===== src/rtl/fft_addr_sequencer.sv =====
// Radix-2 DIT FFT butterfly address / twiddle sequencer (bit-reversed input order).
// Ports: clk, rst (sync, active-high); start, abort, bf_ready in;
//        bf_valid, addr_a, addr_b, twiddle_idx, stage, last_in_stage, busy, done out.
module fft_addr_sequencer #(
    parameter int LOG2_N    = 10,
    parameter int STAGE_GAP = 4
) (
    input  logic              clk,
    input  logic              rst,
    input  logic              start,
    input  logic              abort,
    input  logic              bf_ready,
    output logic              bf_valid,
    output logic [LOG2_N-1:0] addr_a,
    output logic [LOG2_N-1:0] addr_b,
    output logic [LOG2_N-2:0] twiddle_idx,
    output logic [3:0]        stage,
    output logic              last_in_stage,
    output logic              busy,
    output logic              done
);

    typedef enum logic [1:0] {IDLE, RUN, GAP, FIN} state_t;

    localparam logic [3:0]        LAST_STAGE = 4'(LOG2_N - 1);
    localparam logic [3:0]        GAP_LOAD   = 4'(STAGE_GAP - 1);
    localparam logic [LOG2_N-2:0] J_ONE      = (LOG2_N - 1)'(1);
    localparam logic [LOG2_N-1:0] N_ONE      = LOG2_N'(1);

    state_t            state_q, state_d;
    logic [3:0]        stage_q, stage_d;
    logic [LOG2_N-2:0] j_q, j_d;
    logic [3:0]        gap_q, gap_d;

    logic              run;
    logic              j_last;
    logic              stage_last;
    logic [LOG2_N-1:0] jx;
    logic [LOG2_N-1:0] lo_mask;
    logic [LOG2_N-1:0] lo;
    logic [LOG2_N-1:0] hi;
    logic [LOG2_N-1:0] a;
    logic [LOG2_N-1:0] half;
    logic [LOG2_N-2:0] tw;

    assign run        = (state_q == RUN);
    assign j_last     = (j_q == '1);
    assign stage_last = (stage_q == LAST_STAGE);

    // addr_a is j with a zero bit inserted at position stage;
    // addr_b sets that bit. The low bits below stage are the
    // position in the group, which scales into the twiddle index.
    always_comb begin
        jx      = {1'b0, j_q};
        lo_mask = ~({LOG2_N{1'b1}} << stage_q);
        lo      = jx & lo_mask;
        hi      = (jx & ~lo_mask) << 1;
        a       = hi | lo;
        half    = N_ONE << stage_q;
        tw      = lo[LOG2_N-2:0] << (LAST_STAGE - stage_q);
    end

    assign bf_valid      = run;
    assign addr_a        = run ? a : '0;
    assign addr_b        = run ? (a | half) : '0;
    assign twiddle_idx   = run ? tw : '0;
    assign last_in_stage = run & j_last;
    assign stage         = stage_q;
    assign busy          = (state_q == RUN) || (state_q == GAP);
    assign done          = (state_q == FIN);

    always_comb begin
        state_d = state_q;
        stage_d = stage_q;
        j_d     = j_q;
        gap_d   = gap_q;
        unique case (state_q)
            IDLE: begin
                if (start) begin
                    state_d = RUN;
                    stage_d = '0;
                    j_d     = '0;
                end
            end
            RUN: begin
                if (abort) begin
                    state_d = IDLE;
                    stage_d = '0;
                    j_d     = '0;
                end else if (bf_ready) begin
                    if (!j_last) begin
                        j_d = j_q + J_ONE;
                    end else begin
                        j_d = '0;
                        if (stage_last) begin
                            state_d = FIN;
                            stage_d = '0;
                        end else if (STAGE_GAP == 0) begin
                            stage_d = stage_q + 4'd1;
                        end else begin
                            state_d = GAP;
                            gap_d   = GAP_LOAD;
                        end
                    end
                end
            end
            GAP: begin
                if (abort) begin
                    state_d = IDLE;
                    stage_d = '0;
                    j_d     = '0;
                end else if (gap_q == 4'd0) begin
                    state_d = RUN;
                    stage_d = stage_q + 4'd1;
                end else begin
                    gap_d = gap_q - 4'd1;
                end
            end
            FIN: begin
                state_d = IDLE;
                stage_d = '0;
                j_d     = '0;
            end
            default: state_d = IDLE;
        endcase
    end

    always_ff @(posedge clk) begin
        if (rst) begin
            state_q <= IDLE;
            stage_q <= '0;
            j_q     <= '0;
            gap_q   <= '0;
        end else begin
            state_q <= state_d;
            stage_q <= stage_d;
            j_q     <= j_d;
            gap_q   <= gap_d;
        end
    end

endmodule

===== config.mk =====
export PLATFORM = ihp-sg13g2
export DESIGN_NAME = fft_addr_sequencer
export DESIGN_NICKNAME = d
export VERILOG_FILES = /design/src/rtl/fft_addr_sequencer.sv
export SDC_FILE = /design/constraint.sdc
export NUM_CORES = 1
export LEC_CHECK = 0
export BUFFER_PORTS_ARGS = -buffer_cell sg13g2_buf_1
export CORE_MARGIN = 35
export CORE_UTILIZATION = 35
export CTS_CLUSTER_SIZE = 8
export DETAILED_ROUTE_END_ITERATION = 12
export PLACE_DENSITY_LB_ADDON = 0.05
export SYNTH_ARGS = -nofsm -noshare
export SYNTH_HDL_FRONTEND = slang
export SYNTH_SLANG_ARGS = --single-unit

===== constraint.sdc =====
create_clock -name clk -period 1 [get_ports clk]
set_input_delay 0.15 -clock clk [delete_from_list [all_inputs] [get_ports clk]]
set_output_delay 0.15 -clock clk [all_outputs]
set_load 0.01 [all_outputs]

==> results of run 1 <==
[timing repair]
item / CTS / global route
gates resized for setup: 111 / 58
pin swaps: 53 / 46
endpoints found under the setup margin: 50 / 52
setup buffers: 28 / 12
[worst max path at each step]
stage	start	end	slack, ns
6_report	stage[0]	twiddle_idx[8]	-0.24
4_1_cts	stage[0]	twiddle_idx[8]	-0.24
5_1_grt	stage[2]	addr_a[1]	-0.31
3_3_place_gp	j_q[2]	gap_q[1]	-0.1
2_1_floorplan	j_q[1]	j_q[8]	-0.10
3_5_place_dp	gap_q[3]	state_q[1]	-0.13
[per-stage QoR]
step / instance area [sq um] / hold WS (ns) / cells / TNS [ns] / util (%)
after floorplan: 3638 / 0.2676 / 302 / -0.3090 / -
final: 5879 / 0.1460 / 484 / -8.158 / 62.61
after CTS: 5465 / 0.1357 / 475 / -7.413 / 58.20
after detailed placement: 4707 / 0.3451 / 443 / -1.810 / 50.13
after global routing: 5879 / 0.1479 / 484 / -12.14 / 62.61
after global placement: 4707 / 0.3460 / 443 / -1.804 / 50.13
[flip-flops by register name (all words and copies together), names as in the netlist]
register  count
state_q       2
j_q           9
stage         4
gap_q         4
[layout make-up]
type / instances / share of cell area (%)
flip-flops and latches: 19 / 16.08
clock inverters: 1 / 0.09259
repair buffers: 194 / 37.13
tie cells: 19 / 2.346
inverters: 18 / 1.914
multi-input cells: 226 / 40.96
clock buffers: 7 / 1.481
[Yosys cell counts (3+ instances only)]
cell type	number
mux2_1	4
nand4_1	5
a21o_1	3
buf_1	11
or2_1	5
nor4_1	3
nand2_1	25
nand2b_1	13
inv_1	17
nand3b_1	6
or4_1	3
a221oi_1	8
a22oi_1	13
buf_8	4
nor2b_1	8
a21oi_1	27
dfrbpq_1	19
nand3_1	7
and2_1	8
o21ai_1	28
nor2_1	41
nor3_1	6
[per-layer routing]
layer | part of all wire (%) | routed length [microns] | vias up | GRT usage [%]
Metal5 | 0 | 0 | - | 0
Metal4 | 2.0 | 217 | 0 | 0
Metal3 | 45 | 4964 | 45 | 8.318
Metal2 | 53 | 5788 | 1196 | 11.93
Metal1 | - | - | 1391 | -
[report_power, final]
part	internal [mW]	switching [mW]
clock network	0.210	0.200
logic	0.180	0.155
registers	1.03	0.00157
[cells by family (layout without fill, tap and decap cells)]
family / Yosys count / after routing
DFF: 19 / 19
AOI/OAI and AO/OA: 79 / 79
and+or+nand+nor: 140 / 140
buffers and inverters: 38 / 220
muxes: 7 / 7
other: 1 / 19
[critical path, delay by kind of cell, from the launching register on]
kind                   cells  cell delay (ns)
buffers and inverters      2             0.18
muxes                      2             0.39
DFF                        1             0.22
AOI/OAI and AO/OA          1             0.05
and+or+nand+nor            1             0.05
[cell usage in the layout, fill, tap and decap left out, types with 2 or more instances in the layout]
| cell | instances |
|---|---|
| nand3b_1 | 6 |
| a21oi_1 | 18 |
| or3_1 | 2 |
| dfrbpq_2 | 8 |
| buf_4 | 10 |
| nor2b_1 | 4 |
| and2_2 | 2 |
| a21o_1 | 3 |
| a221oi_1 | 8 |
| nor2_1 | 26 |
| a22oi_1 | 13 |
| o21ai_1 | 28 |
| tiehi | 19 |
| mux4_1 | 2 |
| nor2b_2 | 4 |
| mux2_1 | 4 |
| inv_2 | 2 |
| inv_4 | 2 |
| nand2_1 | 18 |
| inv_1 | 15 |
| or2_1 | 5 |
| nor3_2 | 5 |
| nand3_1 | 7 |
| nand2_2 | 8 |
| nand4_1 | 5 |
| nor2_2 | 16 |
| nor4_2 | 2 |
| and3_1 | 2 |
| or4_1 | 3 |
| dfrbpq_1 | 11 |
| and2_1 | 7 |
| nand2b_1 | 13 |
| buf_1 | 92 |
| buf_8 | 26 |
| a21oi_2 | 9 |
| buf_16 | 5 |
| buf_2 | 68 |
==> results_dict.tcl, run 1 <==
set metrics [dict create \
    status "finished with violations" \
    violations "setup timing" \
    n_antenna_cell 0 \
    clock-skew-final_ns 0.006819 \
    overflow 0 \
    netlist.area_leader.share_pct 26.76 \
    setup_ws_ns -0.2400 \
    cp-end-kind "primary output" \
    hold_viol 0 \
    yosys.area_share.simple_pct 35.69 \
    viasPerCell 5.438 \
    irDropWorstVdd_mv 4.606 \
    yosys_warnings 1 \
    insertion_delay_ns 0.19 \
    wl_per_cell_microns 22.67 \
    wirelength_microns 10970 \
    drc_errors 0 \
    regArea_sq_um 945.3 \
    die_x_microns 169.7 \
    rsz0062_at_grt "yes" \
    synth-compound-area-share_pct 22.84 \
    timing.rr.start "j_q[5]" \
    clk_pin_slew_ns 0.05 \
    cp.arrival_ns 1.09 \
    min_to "state_q[0]" \
    postCtsHoldBufs 0 \
    yosys_register_bits 19 \
    drv_cap 0 \
    die_area_sq_um 28790 \
    fanout_violations 0 \
    start_util_pct 37.04 \
    synth.avg_cell_area_sq_um 12.25 \
    grt_pass1_wl_microns 16860 \
    synth-seq-area-share_pct 26.76 \
    htreeDepth 2 \
    ff2ff_path_depth 7 \
    io_pins 42 \
    r2r_end "gap_q[3]" \
    synth_area_leaders "dfrbpq_1 27%, nor2_1 8.6%, o21ai_1 7.3%" \
    grt_usage_pct 4.974 \
    grt_pass1_vias 2674 \
    crit_type "reg2out" \
    ff2ff_setup_slack_ns -0.19 \
    relSlewSlack_pct 92.68 \
    synth-main-ff-cell "dfrbpq_1" \
    crit_slowest_cell "dfrbpq_2" \
    drt_iter0_drc 107 \
    syn2layout_area_growth_pct 69.01 \
    synth_xor_area_share_pct 0 \
    drtPass1Iterations 4 \
    drive_gt1_share_pct 35.12 \
    synthMuxAreaShare_pct 4.852 \
    fp-row-count 25 \
    required_ns 0.85 \
    core-area_sq_um 9390 \
    p_total_mw 1.779 \
    grt_max_degree 9 \
    cts_tree "done" \
    synth_area_sq_um 3478 \
    crit_chain "buf_8 -> mux2_2 -> mux4_1 -> nand3b_1 -> o21ai_1 -> buf_2" \
    whs_path_depth 2 \
    clk_path_buf_depth 2 \
    synth_largest_area_cell "dfrbpq_1" \
    synthCells 284 \
    antenna_found_initial 0 \
    synth_comb_area_leader "simple AND/OR/NAND/NOR gates" \
    cp-start-kind "register" \
    max_stage_delay_ns 0.22 \
    min_period_over_period_pct 124.0 \
    gp_congestion 0.5001 \
    multi_input_area_sq_um 2408 \
    cts_made_buffers 5 \
    max_freq_mhz 806.5 \
    cts_sinks 19 \
    hp-class "in2reg" \
    timing.final.crit_period_ns 1.240 \
    dp_hpwl_microns 8523 \
    ys_types 37 \
    vias 2632 \
    fill_cells 553 \
    leakage_nw 259.1 \
    die_h_microns 169.7 \
    well_tap_count 0 \
    pre_cts_slack_ns -0.1311 \
    max_slew.worst_pin.slew_ns 0.1835 \
    finalMaxSlewViolations 0 \
    path_max_fanout 6 \
    finalSetupViolations 50 \
    p_per_area_nw_per_um2 302.7 \
    cts_root_buffer "buf_4" \
    hold_start "rst" \
    drtAntennaViolNets 0 \
    fin_nets 488 \
    io_buffer_count 41 \
]
No activity file was read; power rests on OpenSTA's default activity.
==> inputs of run 2 (changes only) <==
--- a/config.mk
+++ b/config.mk
@@ -7,10 +7,11 @@
 export LEC_CHECK = 0
 export BUFFER_PORTS_ARGS = -buffer_cell sg13g2_buf_1
 export CORE_MARGIN = 35
-export CORE_UTILIZATION = 35
+export CORE_UTILIZATION = 58
 export CTS_CLUSTER_SIZE = 8
 export DETAILED_ROUTE_END_ITERATION = 12
 export PLACE_DENSITY_LB_ADDON = 0.05
+export SKIP_CTS_REPAIR_TIMING = 1
 export SYNTH_ARGS = -nofsm -noshare
 export SYNTH_HDL_FRONTEND = slang
 export SYNTH_SLANG_ARGS = --single-unit
==> constraint.sdc (replaced) <==
create_clock -name clk -period 1.4 [get_ports clk]
set_input_delay 0.21 -clock clk [delete_from_list [all_inputs] [get_ports clk]]
set_output_delay 0.21 -clock clk [all_outputs]
set_load 0.01 [all_outputs]
==> run 2 against run 1 <==
  * Critical endpoint is now twiddle_idx[5]
  * Register-to-register slack gained 0.36 ns
  * Via count shrank 12%
  * Non-clock buffer count shrank 117
  * Wire length shrank 17%
  * Critical path type unchanged
  * Hold slack gained 0.088 ns
  * Flip-flop and latch count is the same
  * The run now ends clean
  * Global-route usage grew 0.36 points
  * Power shrank 37%
  * Combinational power shrank 64%
==> results_dict.tcl, run 2 (synthesized netlist as in run 1, its figures left out) <==
set metrics [dict create \
    tns_ns 0 \
    vias 2326 \
    ff2ff_path_depth 5 \
    n_antenna_cell 0 \
    p_per_area_nw_per_um2 271.7 \
    grt_max_degree 9 \
    largest_register "j_q" \
    max_freq_mhz 735.5 \
    drtPass1Iterations 4 \
    wl_per_cell_microns 24.83 \
    timing.rr.start "gap_q[0]" \
    well_tap_count 0 \
    gp_congestion 0.5053 \
    largest_reg_flops 9 \
    hold_start "rst" \
    clk_path_buf_depth 2 \
    r2r_end "state_q[1]" \
    wirelength_microns 9062 \
    die_area_sq_um 21740 \
    ff2ff_setup_slack_ns 0.17 \
    die_h_microns 147.4 \
    finalSetupViolations 0 \
    fin_nets 371 \
    relSlewSlack_pct 86.66 \
    final_cell_mix "61 x buf_1, 39 x nor2_1, 28 x o21ai_1, 26 x a21oi_1, 23 x nand2_1" \
    cts_tree "done" \
    grt_pass1_vias 2205 \
    cp-end-kind "primary output" \
    cts_sinks 19 \
    hp-class "in2reg" \
    cp.arrival_ns 1.15 \
    crit_type "reg2out" \
    whs_path_depth 2 \
    dp_cells 359 \
    p_total_mw 1.123 \
    drv_cap 0 \
    drc_errors 0 \
    drtAntennaViolNets 0 \
    insertion_delay_ns 0.19 \
    grt_usage_pct 5.332 \
    io_buffer_count 41 \
    required_ns 1.19 \
    min_period_over_period_pct 97.11 \
    antenna_found_initial 0 \
    viasPerCell 6.373 \
    syn2layout_area_growth_pct 18.83 \
    leakage_nw 104.1 \
    irDropWorstVdd_mv 2.498 \
    cts_made_buffers 5 \
    final_cells 365 \
    clk_pin_slew_ns 0.04 \
    fanout_violations 0 \
    start_util_pct 62.67 \
    htreeDepth 2 \
    overflow 0 \
    timing.final.crit_period_ns 1.360 \
    cp-start-kind "register" \
    drive_gt1_share_pct 10.96 \
    io_pins 42 \
    max_slew.worst_pin.slew_ns 0.3345 \
    status "finished clean" \
    finalMaxSlewViolations 0 \
    cts_root_buffer "buf_4" \
    clock-skew-final_ns 0.004759 \
    path_max_fanout 8 \
    dp_hpwl_microns 7309 \
    final_common_cell "buf_1" \
    min_to "j_q[4]" \
    hold_viol 0 \
    drt_iter0_drc 171 \
    core-area_sq_um 5550 \
    fp-row-count 19 \
    die_x_microns 147.4 \
    grt_pass1_wl_microns 13570 \
]
==> run 2: cell types whose count changed in the layout (fill, tap and decap cells not counted), sizes merged <==
cell | previous run | this run
buf | 201 | 82
==> run 2: final cells by class <==
| type | instances | area (sq um) |
|---|---|---|
| Tie cell | 19 | 137.9 |
| Clock buffer | 5 | 72.58 |
| Multi-Input combinational cell | 226 | 2241 |
| Clock inverter | 1 | 5.443 |
| Inverter | 18 | 99.79 |
| Sequential cell | 19 | 938.0 |
| Timing Repair Buffer | 77 | 638.7 |
| Fill cell | 292 | 1417 |
==> run 2: worst max-delay path, cell delays in order (launching register included) <==
cell and delay [ns]:
dfrbpq_2 0.21, buf_8 0.09, buf_2 0.11, nor2b_2 0.09, a21oi_2 0.06, nor4_1 0.13
a221oi_1 0.08, nor2_1 0.08, buf_2 0.11
==> run 2: metal layers <==
metal   share of wire, %  vias up  global-route usage [%]  wire length [microns]
Metal1                 -     1151                       -                      -
Metal2                49     1087                   12.80                   4477
Metal3                46       88                   8.868                   4142
Metal4               4.9        0                 0.06104                    442
Metal5                 0        -                       0                      0
==> run 2: through the flow <==
step / instance area (sq um) / worst slack, ns / hold WS, ns / utilization, %
2_1_floorplan: 3609 / 0.2498 / 0.2720 / -
3_3_place_gp: 3952 / 0.1826 / 0.2949 / 71.20
3_5_place_dp: 3952 / 0.1308 / 0.3066 / 71.20
4_1_cts: 4030 / -0.06435 / 0.2215 / 72.61
5_1_grt: 4133 / -0.03544 / 0.2422 / 74.47
6_report: 4133 / 0.04046 / 0.2339 / 74.47
==> run 2: worst max path at each step <==
stage	start	end	cells after the start
after floorplan	stage[0]	twiddle_idx[8]	5
after global placement	abort	j_q[8]	6
after detailed placement	abort	j_q[3]	7
after CTS	stage[2]	twiddle_idx[5]	7
after global routing	stage[0]	twiddle_idx[5]	8
final	stage[0]	twiddle_idx[5]	8
==> run 2: power by group <==
part	switching [mW]	internal, mW
Combinational	0.0840	0.0358
Sequential	0.00308	0.738
Clock	0.129	0.133
Total	0.216	0.907
